## config.mk

```make
export PLATFORM = ihp-sg13g2
export DESIGN_NAME = uart_txrx
export DESIGN_NICKNAME = d
export VERILOG_FILES = /design/src/rtl/uart_pkg.sv /design/src/rtl/uart_rx.sv /design/src/rtl/uart_tx.sv /design/src/rtl/uart_txrx.sv
export SDC_FILE = /design/constraint.sdc
export NUM_CORES = 1
export LEC_CHECK = 0
export ABC_AREA = 0
export BUFFER_PORTS_ARGS = -buffer_cell sg13g2_buf_4
export CORE_UTILIZATION = 50
export DETAILED_ROUTE_END_ITERATION = 12
export MAX_ROUTING_LAYER = Metal4
export PLACE_DENSITY = 0.7
export SETUP_SLACK_MARGIN = 0.2
export SLEW_MARGIN = 20
export SYNTH_ARGS = -nofsm -noshare
export SYNTH_HDL_FRONTEND = slang
export SYNTH_SLANG_ARGS = --single-unit
export TNS_END_PERCENT = 5
```

## constraint.sdc

```tcl
create_clock -name clk -period 3.85 [get_ports clk]
set_clock_uncertainty 0.05 [all_clocks]
set_input_delay 0.77 -clock clk [delete_from_list [all_inputs] [get_ports clk]]
set_output_delay 0.77 -clock clk [all_outputs]
set_load 0.05 [all_outputs]
```

## src/rtl/uart_pkg.sv

```systemverilog
// Shared definitions for the uart_txrx receiver and transmitter.
// - uart_state_e : state encoding used by both FSMs
// - calc_cpb()   : clk cycles per serial bit, integer division
package uart_pkg;

  typedef enum logic [1:0] {
    IDLE  = 2'd0,
    START = 2'd1,
    DATA  = 2'd2,
    STOP  = 2'd3
  } uart_state_e;

  function automatic int unsigned calc_cpb(input int unsigned clk_mhz,
                                           input int unsigned bit_rate);
    return (clk_mhz * 32'd1_000_000) / bit_rate;
  endfunction

endpackage

```

## src/rtl/uart_rx.sv

```systemverilog
// 8N1 serial receiver. Samples uart line through a 2-flop synchronizer,
// qualifies the start bit at mid-bit, samples data once per bit period at
// the bit centre and delivers the byte with a one-cycle valid pulse.
// Ports:
//   clk, rstn     : clock, async active-low reset
//   rxd_i         : serial input (asynchronous, idle high)
//   rx_en_i       : receiver enable, low forces IDLE
//   rx_valid_o    : one-cycle pulse, rx_data_o updated
//   rx_break_o    : one-cycle pulse with valid when byte is all zeros
//   rx_data_o     : last received byte
//
// state | meaning
// IDLE  | waiting for a low on the synchronized line
// START | counting to mid start bit, then re-checking the line
// DATA  | sampling PAYLOAD_BITS bits, one per bit period
// STOP  | waiting to mid stop bit, then delivering the byte
module uart_rx
  import uart_pkg::*;
#(
  parameter int unsigned CLK_MHZ      = 50,
  parameter int unsigned BIT_RATE     = 115200,
  parameter int unsigned PAYLOAD_BITS = 8
) (
  input  logic                    clk,
  input  logic                    rstn,
  input  logic                    rxd_i,
  input  logic                    rx_en_i,
  output logic                    rx_valid_o,
  output logic                    rx_break_o,
  output logic [PAYLOAD_BITS-1:0] rx_data_o
);

  localparam int unsigned CPB   = calc_cpb(CLK_MHZ, BIT_RATE);
  localparam int          CNT_W = $clog2(CPB + 1);
  localparam int          IDX_W = $clog2(PAYLOAD_BITS + 1);
  localparam logic [CNT_W-1:0] CNT_FULL = CNT_W'(CPB - 1);
  localparam logic [CNT_W-1:0] CNT_HALF = CNT_W'(CPB / 2 - 1);
  localparam logic [IDX_W-1:0] IDX_LAST = IDX_W'(PAYLOAD_BITS - 1);

  logic                    rxd_s1_q, rxd_s2_q;
  uart_state_e             state_q, state_d;
  logic [CNT_W-1:0]        cnt_q, cnt_d;
  logic [IDX_W-1:0]        idx_q, idx_d;
  logic [PAYLOAD_BITS-1:0] shreg_q, shreg_d;
  logic [PAYLOAD_BITS-1:0] data_q, data_d;
  logic                    valid_q, valid_d;
  logic                    break_q, break_d;
  logic                    bit_done;

  assign bit_done = (cnt_q == '0);

  always_ff @(posedge clk or negedge rstn) begin
    if (!rstn) begin
      rxd_s1_q <= 1'b1;
      rxd_s2_q <= 1'b1;
      state_q  <= IDLE;
      cnt_q    <= '0;
      idx_q    <= '0;
      shreg_q  <= '0;
      data_q   <= '0;
      valid_q  <= 1'b0;
      break_q  <= 1'b0;
    end else begin
      rxd_s1_q <= rxd_i;
      rxd_s2_q <= rxd_s1_q;
      state_q  <= state_d;
      cnt_q    <= cnt_d;
      idx_q    <= idx_d;
      shreg_q  <= shreg_d;
      data_q   <= data_d;
      valid_q  <= valid_d;
      break_q  <= break_d;
    end
  end

  always_comb begin
    state_d = state_q;
    cnt_d   = cnt_q;
    idx_d   = idx_q;
    shreg_d = shreg_q;
    data_d  = data_q;
    valid_d = 1'b0;
    break_d = 1'b0;
    if (!rx_en_i) begin
      // Disabling mid-frame drops the partial byte.
      state_d = IDLE;
      cnt_d   = '0;
      idx_d   = '0;
    end else begin
      unique case (state_q)
        IDLE: begin
          if (!rxd_s2_q) begin
            state_d = START;
            cnt_d   = CNT_HALF;
          end
        end
        START: begin
          if (bit_done) begin
            // Line went back high before mid start bit: treat as glitch.
            state_d = rxd_s2_q ? IDLE : DATA;
            cnt_d   = rxd_s2_q ? '0 : CNT_FULL;
            idx_d   = '0;
          end else begin
            cnt_d = cnt_q - CNT_W'(1);
          end
        end
        DATA: begin
          if (bit_done) begin
            shreg_d = {rxd_s2_q, shreg_q[PAYLOAD_BITS-1:1]};
            cnt_d   = CNT_FULL;
            if (idx_q == IDX_LAST) begin
              state_d = STOP;
              idx_d   = '0;
            end else begin
              idx_d = idx_q + IDX_W'(1);
            end
          end else begin
            cnt_d = cnt_q - CNT_W'(1);
          end
        end
        STOP: begin
          if (bit_done) begin
            // Stop-bit level is deliberately not checked.
            state_d = IDLE;
            data_d  = shreg_q;
            valid_d = 1'b1;
            break_d = (shreg_q == '0);
          end else begin
            cnt_d = cnt_q - CNT_W'(1);
          end
        end
        default: state_d = IDLE;
      endcase
    end
  end

  assign rx_valid_o = valid_q;
  assign rx_break_o = break_q;
  assign rx_data_o  = data_q;

endmodule

```

## src/rtl/uart_tx.sv

```systemverilog
// 8N1 serial transmitter. Accepts a byte in IDLE when tx_en_i is high and
// shifts out start, data (LSB first) and stop bits, each held CPB cycles.
// Ports:
//   clk, rstn  : clock, async active-low reset
//   tx_en_i    : transmit request, only looked at in IDLE
//   tx_data_i  : byte captured on acceptance
//   txd_o      : registered serial output, idle high
//   tx_busy_o  : high from the cycle after acceptance to end of stop bit(s)
//
// state | meaning
// IDLE  | line high, waiting for tx_en_i
// START | driving the start bit
// DATA  | driving PAYLOAD_BITS data bits, LSB first
// STOP  | driving STOP_BITS stop bits
module uart_tx
  import uart_pkg::*;
#(
  parameter int unsigned CLK_MHZ      = 50,
  parameter int unsigned BIT_RATE     = 115200,
  parameter int unsigned PAYLOAD_BITS = 8,
  parameter int unsigned STOP_BITS    = 1
) (
  input  logic                    clk,
  input  logic                    rstn,
  input  logic                    tx_en_i,
  input  logic [PAYLOAD_BITS-1:0] tx_data_i,
  output logic                    txd_o,
  output logic                    tx_busy_o
);

  localparam int unsigned CPB   = calc_cpb(CLK_MHZ, BIT_RATE);
  localparam int          CNT_W = $clog2(CPB + 1);
  localparam int          IDX_W = $clog2(PAYLOAD_BITS + STOP_BITS + 1);
  localparam logic [CNT_W-1:0] CNT_FULL  = CNT_W'(CPB - 1);
  localparam logic [IDX_W-1:0] DATA_LAST = IDX_W'(PAYLOAD_BITS - 1);
  localparam logic [IDX_W-1:0] STOP_LAST = IDX_W'(STOP_BITS - 1);

  uart_state_e             state_q, state_d;
  logic [CNT_W-1:0]        cnt_q, cnt_d;
  logic [IDX_W-1:0]        idx_q, idx_d;
  logic [PAYLOAD_BITS-1:0] shreg_q, shreg_d;
  logic                    txd_q, txd_d;
  logic                    bit_done;

  assign bit_done = (cnt_q == '0);

  always_ff @(posedge clk or negedge rstn) begin
    if (!rstn) begin
      state_q <= IDLE;
      cnt_q   <= '0;
      idx_q   <= '0;
      shreg_q <= '0;
      txd_q   <= 1'b1;
    end else begin
      state_q <= state_d;
      cnt_q   <= cnt_d;
      idx_q   <= idx_d;
      shreg_q <= shreg_d;
      txd_q   <= txd_d;
    end
  end

  always_comb begin
    state_d = state_q;
    cnt_d   = cnt_q;
    idx_d   = idx_q;
    shreg_d = shreg_q;
    txd_d   = txd_q;
    unique case (state_q)
      IDLE: begin
        txd_d = 1'b1;
        if (tx_en_i) begin
          state_d = START;
          shreg_d = tx_data_i;
          txd_d   = 1'b0;
          cnt_d   = CNT_FULL;
          idx_d   = '0;
        end
      end
      START: begin
        if (bit_done) begin
          state_d = DATA;
          txd_d   = shreg_q[0];
          shreg_d = shreg_q >> 1;
          cnt_d   = CNT_FULL;
          idx_d   = '0;
        end else begin
          cnt_d = cnt_q - CNT_W'(1);
        end
      end
      DATA: begin
        if (bit_done) begin
          cnt_d = CNT_FULL;
          if (idx_q == DATA_LAST) begin
            state_d = STOP;
            txd_d   = 1'b1;
            idx_d   = '0;
          end else begin
            txd_d   = shreg_q[0];
            shreg_d = shreg_q >> 1;
            idx_d   = idx_q + IDX_W'(1);
          end
        end else begin
          cnt_d = cnt_q - CNT_W'(1);
        end
      end
      STOP: begin
        if (bit_done) begin
          // Counter is left at zero on return to IDLE.
          if (idx_q == STOP_LAST) begin
            state_d = IDLE;
            idx_d   = '0;
          end else begin
            cnt_d = CNT_FULL;
            idx_d = idx_q + IDX_W'(1);
          end
        end else begin
          cnt_d = cnt_q - CNT_W'(1);
        end
      end
      default: state_d = IDLE;
    endcase
  end

  assign txd_o     = txd_q;
  assign tx_busy_o = (state_q != IDLE);

endmodule

```

## src/rtl/uart_txrx.sv

```systemverilog
// Full-duplex 8N1 UART top: wires an independent receiver and transmitter
// to shared clock, reset and baud configuration.
// Ports:
//   clk, rstn                  : clock, async active-low reset
//   uart_rxd, uart_rx_en       : serial in, receiver enable
//   uart_rx_valid/_break/_data : received byte interface
//   uart_txd                   : serial out
//   uart_tx_en/_busy/_data     : transmit request interface
module uart_txrx
  import uart_pkg::*;
#(
  parameter int unsigned CLK_MHZ      = 50,
  parameter int unsigned BIT_RATE     = 115200,
  parameter int unsigned PAYLOAD_BITS = 8,
  parameter int unsigned STOP_BITS    = 1
) (
  input  logic                    clk,
  input  logic                    rstn,
  input  logic                    uart_rxd,
  input  logic                    uart_rx_en,
  output logic                    uart_rx_valid,
  output logic                    uart_rx_break,
  output logic [PAYLOAD_BITS-1:0] uart_rx_data,
  output logic                    uart_txd,
  input  logic                    uart_tx_en,
  output logic                    uart_tx_busy,
  input  logic [PAYLOAD_BITS-1:0] uart_tx_data
);

  uart_rx #(
    .CLK_MHZ     (CLK_MHZ),
    .BIT_RATE    (BIT_RATE),
    .PAYLOAD_BITS(PAYLOAD_BITS)
  ) u_rx (
    .clk       (clk),
    .rstn      (rstn),
    .rxd_i     (uart_rxd),
    .rx_en_i   (uart_rx_en),
    .rx_valid_o(uart_rx_valid),
    .rx_break_o(uart_rx_break),
    .rx_data_o (uart_rx_data)
  );

  uart_tx #(
    .CLK_MHZ     (CLK_MHZ),
    .BIT_RATE    (BIT_RATE),
    .PAYLOAD_BITS(PAYLOAD_BITS),
    .STOP_BITS   (STOP_BITS)
  ) u_tx (
    .clk      (clk),
    .rstn     (rstn),
    .tx_en_i  (uart_tx_en),
    .tx_data_i(uart_tx_data),
    .txd_o    (uart_txd),
    .tx_busy_o(uart_tx_busy)
  );

endmodule

```

==> reports/results.txt, run 1 <==
Setup TNS: 0 ps
WS Path Type: flip-flop to primary output
Largest family of logic cells by synthesized area: simple AND/OR/NAND/NOR gates
Worst-Skew Late Latency: 320 ps
Cell Area, Synth: 5530 sq um
Compound-cell area share of the yosys netlist: 12.5%
Simple-gate share of the synthesized area: 19.7%
Die area: 19600 sq um
Longest Clk Path Bufs: 2
Final setup margin: 2050 ps
Max-fanout violation count: 1
Max Clock Freq: 554 MHz
Crit. End Element: primary output
Failing checks: max-fanout violations
Worst setup SP type: flip-flop
DIE HEIGHT: 140 um
DR vias/cell: 6.41
Clock sink count: 59
Worst min-delay path class: flip-flop to flip-flop
Seq pwr share: 58.2%
Slew Limit Headroom: 83.2%
Final HPWL DP: 6300 um
Largest net degree at the start of global routing: 17
Sw Share: 20.8%
Final GP Congestion: 0.561
Die width: 140 um
Mux contribution to synthesized area: 10.5%
Critical path arrival: 980 ps
Number of H-tree levels: 4
Xor/xnor share of the synthesized area: 0.788%
Register area share after synthesis: 52.3%
Final std cells w/o fill: 367
RSZ-0062 raised after global routing: false
Gr usage total: 8.67%
Gate Count Post-Synth: 313
Final wirelength: 8310 um
Clock Power Share: 27.1%
Antenna cells: 0
Avg Cell Area, Syn: 17.7 sq um
Dpl cells: 345
Psw: 0.372 mW
Commonest non-fill, non-tap cell in the layout: dfrbpq_1
Fin. Hold Viols: 0
Pint: 1.42 mW
Fin. max-slew vios: 0
Post-synth top flop: dfrbpq_1
Total number of yosys warnings: 1
# nets final: 377
Tcrit/Tclk final: 46.9%
P&R area growth vs syn: 14.4%
Core Box Area: 10700 sq um
Peak VDD IR: 3040 uV
First-pass GRT wire length: 14000 um
CTS clk-pin slew, worst paths: 30 ps
MaxCap Viol Count: 0
Routed Antenna Nets: 0
Actual slew at the worst max-slew pin: 422 ps
Setup WS pre-CTS: 2020 ps
Tapcells inserted: 0
Residual DRC: 0
Initial antenna violation count: 0
DR iter-0 viols: 107
CTS Buf Count: 17
Library cells used by synthesis: 32
Gates resized, CTS repair: 0
P_leak: 311 nW
I/O pin total: 25
Total power: 1.79 mW
Postcts setup bufs: 0
CP max FO: 6
Status: complete, but fails checks
Data required, critical path: 3030 ps
CTS Hold Bufs: 0
Drt pass-1 iters: 4
Initial core utilization: 51.7%
Post-synth net total: 326
Period minus WS final: 1800 ps
Vias in the first global route: 2429
Grt total ovfl: 0
Root Driver: buf_4
TritonCTS clock tree: built
Buffers on Ports: 24
Share of cells above drive strength 1: 12.8%
Final setup vio count: 0
Routed via count: 2351
Row Count: 27
Register bit total from synthesis: 59
Most frequent cells in the layout: 59 x dfrbpq_1, 35 x o21ai_1, 32 x mux2_1, 26 x a21oi_1, 25 x buf_4
Pwr/cell area: 283 nW/um^2
Comb pwr share: 14.7%
Post-DR wirelength/cell: 22.6 um
## kinds of logic after synthesis
logic type      Yosys count
mux                      32
compound gates           72
flops                    59
buf+inv                  32
xor+xnor                  3
simple gates            115
## Yosys cell counts, types with 3 or more instances
library cell	instances	area (sq um)
inv_1	17	92.5
nand2_1	20	145
nor3_1	16	145
and4_1	4	58.1
mux2_1	32	581
nor4_1	6	65.3
a21oi_1	26	236
or3_1	4	50.8
nor3_2	3	49.0
nand4_1	3	32.7
and2_1	6	54.4
a21o_1	7	88.9
buf_1	10	72.6
dfrbpq_1	59	2890
and3_1	5	63.5
o21ai_1	35	318
nor2_1	21	152
nand3_1	8	72.6
buf_2	3	27.2
nor2b_1	10	90.7
## metal layers
| metal | vias to the layer above | global-route usage (%) | share of wire, % | wire length [um] |
|---|---|---|---|---|
| Metal3 | 33 | 10.2 | 45 | 3760 |
| Metal4 | 0 | 0.0238 | 1.4 | 115 |
| Metal5 | - | - | 0 | 0 |
| Metal2 | 1054 | 15.3 | 53 | 4440 |
| Metal1 | 1264 | - | - | - |
## worst max-delay path: stages, from the launching register on
cell and delay (ps):
dfrbpq_1 230, nor2_2 150, inv_1 140, buf_4 140
## flip-flops by register name (all words and copies together) (netlist names), 2 cells and up
register	count
u_tx.cnt_q	9
u_rx.idx_q	4
u_rx.state_q	2
u_rx.rx_data_o	8
u_tx.idx_q	4
u_rx.cnt_q	9
u_tx.shreg_q	8
u_tx.state_q	2
u_rx.shreg_q	8
## worst paths after layout
check	start	slack, ps	to	depth (start not counted)
max in group asynchronous	rstn	2400	u_rx.rx_data_o[0]	4
max	u_tx.state_q[1]	2050	uart_tx_busy	3
min	u_rx.rxd_s1_q	140	u_rx.rxd_s2_q	0
min reg2reg	u_rx.rxd_s1_q	140	u_rx.rxd_s2_q	0
max reg2reg	u_tx.state_q[1]	2160	u_tx.shreg_q[2]	6
min in group asynchronous	rstn	590	u_rx.idx_q[0]	1
## cell type report
cell class | instances | area, sq um
fillers | 559 | 4360
flip-flops and latches | 59 | 2890
multi-input cells | 222 | 2410
repair buffers | 47 | 515
clock buffers | 17 | 392
inverters | 17 | 92.5
clock inverters | 5 | 27.2
## per-stage QoR
step | hold WS (ps) | instance area, sq um | util (%)
finish | 142 | 6320 | 59.2
global route | 152 | 6320 | 59.2
CTS | 143 | 6320 | 59.2
detailed placement | 134 | 5900 | 55.3
global placement | 135 | 5900 | 55.3
floorplan | 134 | 5530 | -
## power groups by stage
stage / Clock, mW / Combinational [mW] / Sequential [mW]
finish: 0.486 / 0.264 / 1.04
global route: 0.529 / 0.297 / 1.05
CTS: 0.499 / 0.265 / 1.04
detailed placement: 0 / 0.262 / 1.05
global placement: 0 / 0.257 / 1.05
floorplan: 0 / 0.208 / 1.03
(Power assumes the default switching activity.)
==> run 2, diff against run 1 <==
--- a/config.mk
+++ b/config.mk
@@ -5,7 +5,7 @@
 export SDC_FILE = /design/constraint.sdc
 export NUM_CORES = 1
 export LEC_CHECK = 0
-export ABC_AREA = 0
+export ABC_AREA = 1
 export BUFFER_PORTS_ARGS = -buffer_cell sg13g2_buf_4
 export CORE_UTILIZATION = 50
 export DETAILED_ROUTE_END_ITERATION = 12
==> constraint.sdc (replaced) <==
create_clock -name clk -period 1.8 [get_ports clk]
set_clock_uncertainty 0.05 [all_clocks]
set_input_delay 0.36 -clock clk [delete_from_list [all_inputs] [get_ports clk]]
set_output_delay 0.36 -clock clk [all_outputs]
set_load 0.05 [all_outputs]
==> reports/results.txt, run 2 <==
Yosys top cell area share: 53.4%
RR Endpoint: u_tx.cnt_q[5]
Initial antenna violation count: 0
Residual DRC: 0
Gr usage total: 9.01%
Worst setup endpoint: u_tx.cnt_q[5]
Dpl cells: 396
CTS Buf Count: 17
Worst r2r path cells: 15
Peak VDD IR: 9090 uV
First-pass GRT wire length: 14100 um
Most frequent cells in the layout: 77 x nand2_1, 57 x dfrbpq_1, 52 x inv_1, 42 x o21ai_1, 35 x buf_1
Library cells used by synthesis: 25
Root Driver: buf_4
Pwr/cell area: 746 nW/um^2
Data required, critical path: 1960 ps
Routed Antenna Nets: 0
Die area: 19300 sq um
TritonCTS clock tree: built
Final setup margin: 255 ps
Final instance area: 6360 sq um
Die width: 139 um
Worst setup SP type: flip-flop
Worst setup startpoint: u_tx.cnt_q[1]
Clock sink count: 59
Setup TNS: 0 ps
Setup WS pre-CTS: 135 ps
Fin. Hold Viols: 0
DIE HEIGHT: 139 um
Critical path, cell by cell: nor3_2, nand3_1, buf_1, buf_1, buf_1, buf_1, buf_1, buf_1, buf_1, buf_1, buf_1, buf_1, a21oi_1, and2_1, o21ai_1
RR Startpoint: u_tx.cnt_q[1]
Initial core utilization: 51.1%
Row Count: 27
CP max FO: 4
Final core utilization: 60.1%
MaxCap Viol Count: 0
Total number of yosys warnings: 1
CTS clk-pin slew, worst paths: 30 ps
Routed via count: 2469
Number of H-tree levels: 4
Share of cells above drive strength 1: 14.4%
Crit. End Element: flip-flop
Worst-Skew Late Latency: 340 ps
# nets final: 442
WS Path Type: flip-flop to flip-flop
Actual slew at the worst max-slew pin: 309 ps
Status: complete, but fails checks
Tapcells inserted: 0
Cell Area, Synth: 5410 sq um
Core Box Area: 10600 sq um
Gate Count Post-Synth: 357
Drt pass-1 iters: 4
Tcrit/Tclk final: 85.8%
Synth area leader: dfrbpq_1
Fin. max-slew vios: 0
Critical path arrival: 1710 ps
Failing checks: max-fanout violations
Max-fanout violation count: 1
Critical path's most frequent cell: buf_1
RSZ-0062 raised after global routing: true
Final GP Congestion: 0.613
Final std cells w/o fill: 432
R2r setup slk: 260 ps
CTS Hold Bufs: 0
Slowest cell on crit path: dfrbpq_2
Slew Limit Headroom: 87.7%
Vias in the first global route: 2533
Buffers on Ports: 24
Final setup vio count: 0
Avg Cell Area, Syn: 15.2 sq um
Max stage delay on crit path: 200 ps
Grt total ovfl: 0
Post-synth top flop: dfrbpq_1
Top post-synthesis cells by area: dfrbpq_1 53%, nand2_1 10%, o21ai_1 7.0%
Final wirelength: 8560 um
Count leader, synth: nand2_1
P_leak: 299 nW
P&R area growth vs syn: 17.6%
Longest Clk Path Bufs: 2
Total power: 4.75 mW
Largest registers: u_rx.cnt_q x9, u_tx.cnt_q x9
Commonest non-fill, non-tap cell in the layout: nand2_1
Dpl cell area: 5830 sq um
Post-synth net total: 370
Worst min-delay path class: input port to flip-flop
Register area share after synthesis: 53.4%
Largest net degree at the start of global routing: 17
Max Clock Freq: 647 MHz
DR iter-0 viols: 194
I/O pin total: 25
DR vias/cell: 5.72
Final HPWL DP: 6290 um
Hold Crit Start: uart_rxd
Post-DR wirelength/cell: 19.8 um
Period minus WS final: 1540 ps
Worst hold slack: 102 ps
Antenna cells: 0
Post-synth top cells: 77 x nand2_1, 59 x dfrbpq_1, 47 x inv_1
Register bit total from synthesis: 59
==> run 2: cell count changes after synthesis, moves of 12 or more <==
cell | before | now
nand2_1 | 20 | 77
a21oi_1 | 26 | 13
mux2_1 | 32 | 1
nor2_1 | 21 | 33
nand3_1 | 8 | 32
inv_1 | 17 | 47
==> run 2: logic make-up after synthesis <==
| family | count (synthesis) | synth area share (%) |
|---|---|---|
| AO/OA/AOI/OAI | 57 | 9.63 |
| XOR/XNOR | 7 | 1.88 |
| buffers and inverters | 56 | 6.68 |
| flip-flops | 59 | 53.4 |
| multiplexers | 8 | 2.92 |
| AND/OR/NAND/NOR | 170 | 25.5 |
==> run 2: what timing repair did <==
| action | 4_1_cts | 5_1_grt |
|---|---|---|
| pin swaps | 1 | 4 |
| resized for setup | 1 | 5 |
| setup buffers | 1 | 13 |
| endpoints found under the setup margin | 8 | 34 |
==> run 2: worst min path at each step <==
| stage | to | slack [ps] | depth (start not counted) |
|---|---|---|---|
| final | u_rx.rxd_s1_q | 100 | 2 |
| after global placement | u_rx.rxd_s2_q | 130 | 0 |
| after CTS | u_rx.rxd_s1_q | 100 | 2 |
| after global routing | u_rx.rxd_s1_q | 80 | 2 |
| after floorplan | u_rx.rxd_s2_q | 130 | 0 |
| after detailed placement | u_rx.rxd_s2_q | 140 | 0 |
==> run 2: worst max-delay path, delay by kind of cell, from the launching register on <==
kind	cells	cell delay (ps)
buf+inv	10	660
flops	1	200
simple gates	3	380
compound gates	2	120
==> run 2: final cells by class <==
| type | instances | area, sq um |
|---|---|---|
| inverter | 47 | 256 |
| multi-input combinational | 242 | 2160 |
| clock inverter | 5 | 27.2 |
| clock buffer | 17 | 392 |
| timing repair buffer | 62 | 630 |
| sequential | 59 | 2890 |
| fill | 573 | 4220 |
==> run 2: metal layers <==
metal | track usage [%] | share of wire (%) | wire length [um]
Metal4 | 0 | 2.5 | 212
Metal5 | - | 0 | 0
Metal2 | 15.8 | 52 | 4420
Metal3 | 10.6 | 46 | 3930
==> run 2: power by group <==
part	internal [mW]	total [mW]	switching, mW
Clock	0.677	1.05	0.372
Combinational	0.509	1.22	0.711
Sequential	2.30	2.48	0.176
Total	3.49	4.75	1.26
==> run 3, diff against run 2 <==
==> constraint.sdc (replaced) <==
create_clock -name clk -period 1.8 [get_ports clk]
set_clock_uncertainty 0.05 [all_clocks]
set_input_delay 0 -clock clk [delete_from_list [all_inputs] [get_ports clk]]
set_output_delay 0 -clock clk [all_outputs]
set_load 0.05 [all_outputs]
==> reports/results.txt, run 3 (synthesized netlist as in run 2, its figures left out) <==
Data required, critical path: 1950 ps
Longest Clk Path Bufs: 2
Dpl cells: 395
Metal2 WL: 4460 um
Metal4 wire length: 297 um
Root Driver: buf_4
Largest registers: u_rx.cnt_q x9, u_tx.cnt_q x9
Initial antenna violation count: 0
Buffers on Ports: 24
Final wirelength: 8550 um
Max Clock Freq: 650 MHz
DR vias/cell: 5.65
First-pass GRT wire length: 13800 um
Final setup vio count: 0
CTS Buf Count: 17
DIE HEIGHT: 139 um
TritonCTS clock tree: built
Core Box Area: 10600 sq um
Period minus WS final: 1540 ps
MaxCap Viol Count: 0
Antenna cells: 0
CTS clk-pin slew, worst paths: 30 ps
Final HPWL DP: 6100 um
Number of H-tree levels: 4
Initial core utilization: 51.1%
CP max FO: 5
Slowest cell on crit path: dfrbpq_2
Final std cells w/o fill: 448
RSZ-0062 raised after global routing: true
Worst setup SP type: flip-flop
WS Path Type: flip-flop to flip-flop
Die width: 139 um
Critical path, cell by cell: nor3_2, nand3_1, nor2_2, buf_1, buf_1, buf_1, buf_1, buf_1, buf_1, buf_1, buf_1, buf_1, xnor2_1, o21ai_1
Vias in the first global route: 2507
Top Layer Used: Metal4
Clock sink count: 59
Routed Antenna Nets: 0
DR iter-0 viols: 210
Max-fanout violation count: 1
P_leak: 291 nW
# nets final: 458
Gr usage total: 8.70%
Die area: 19300 sq um
I/O pin total: 25
Tcrit/Tclk final: 85.5%
Critical path's most frequent cell: buf_1
Fill count: 554
Slew Limit Headroom: 87.6%
Most frequent cells in the layout: 75 x nand2_1, 58 x dfrbpq_1, 52 x inv_1, 42 x o21ai_1, 39 x buf_1
Share of cells above drive strength 1: 14.1%
Failing checks: max-fanout violations
Fin. Hold Viols: 0
Reg area: 2890 sq um
Max stage delay on crit path: 200 ps
Drt pass-1 iters: 4
DR WL Metal3: 3790 um
P&R area growth vs syn: 22.3%
Tapcells inserted: 0
Post-DR wirelength/cell: 19.1 um
Largest net degree at the start of global routing: 17
Commonest non-fill, non-tap cell in the layout: nand2_1
Residual DRC: 0
Actual slew at the worst max-slew pin: 311 ps
Grt total ovfl: 0
Routed via count: 2530
Setup TNS: 0 ps
Critical path arrival: 1690 ps
Worst min-delay path class: input port to flip-flop
Fin. max-slew vios: 0
Total power: 4.76 mW
Multi-input gate area: 2170 sq um
Pwr/cell area: 719 nW/um^2
Row Count: 27
Final GP Congestion: 0.606
Crit. End Element: flip-flop
Peak VDD IR: 5490 uV
Status: complete, but fails checks
Worst-Skew Late Latency: 330 ps
run 3: worst max-delay path, delay by kind of cell, from the launching register on:
kind                   cells  cell delay [ps]
flip-flops                 1              200
AO/OA/AOI/OAI              1               80
buffers and inverters      9              630
XOR/XNOR                   1               70
AND/OR/NAND/NOR            3              370
run 3: area by class of cell:
class | count | area share [%]
clock buffer | 17 | 5.93
clock inverter | 5 | 0.412
inverter | 47 | 3.87
timing repair buffer | 78 | 13.2
sequential | 59 | 43.7
multi-input combinational | 242 | 32.8
run 3: per-stage QoR:
step                      area (sq um)  hold slack [ps]  worst slack, ps  util [%]
after floorplan                   5410            0.838              385         -
after global placement            5820             78.1              248      55.0
after detailed placement          5820             75.1              137      55.0
after CTS                         6460              101              229      61.0
after global routing              6610              101             83.8      62.5
final                             6610              118              262      62.5
run 3: where the power goes:
| group | total [mW] | switching [mW] | internal, mW |
|---|---|---|---|
| Combinational | 1.24 | 0.701 | 0.535 |
| Sequential | 2.48 | 0.176 | 2.30 |
| Clock | 1.04 | 0.368 | 0.676 |
| Total | 4.76 | 1.24 | 3.51 |
run 3: routing by layer:
metal | vias up | track usage (%)
Metal1 | 1379 | -
Metal2 | 1095 | 15.3
Metal3 | 56 | 10.3
Metal4 | 0 | 0
Metal5 | - | -
run 3: what timing repair did:
| action | 4_1_cts | 5_1_grt |
|---|---|---|
| resized for setup | 1 | 9 |
| hold endpoints to repair | 22 | 0 |
| endpoints found under the setup margin | 7 | 34 |
| setup buffers | 2 | 17 |
| pin swaps | 1 | 10 |
| hold buffers | 12 | 0 |
run 3: worst paths after layout:
| kind | startpoint | endpoint | slack [ps] | cells after the start |
|---|---|---|---|---|
| min in group asynchronous | rstn | u_tx.state_q[1] | 210 | 2 |
| hold / removal | uart_rxd | u_rx.rxd_s1_q | 120 | 3 |
| hold reg to reg | u_rx.rxd_s1_q | u_rx.rxd_s2_q | 150 | 0 |
| setup reg to reg | u_tx.cnt_q[0] | u_tx.cnt_q[6] | 260 | 14 |
| setup / recovery | u_tx.cnt_q[0] | u_tx.cnt_q[6] | 260 | 14 |
| max in group asynchronous | rstn | u_rx.idx_q[3] | 960 | 4 |
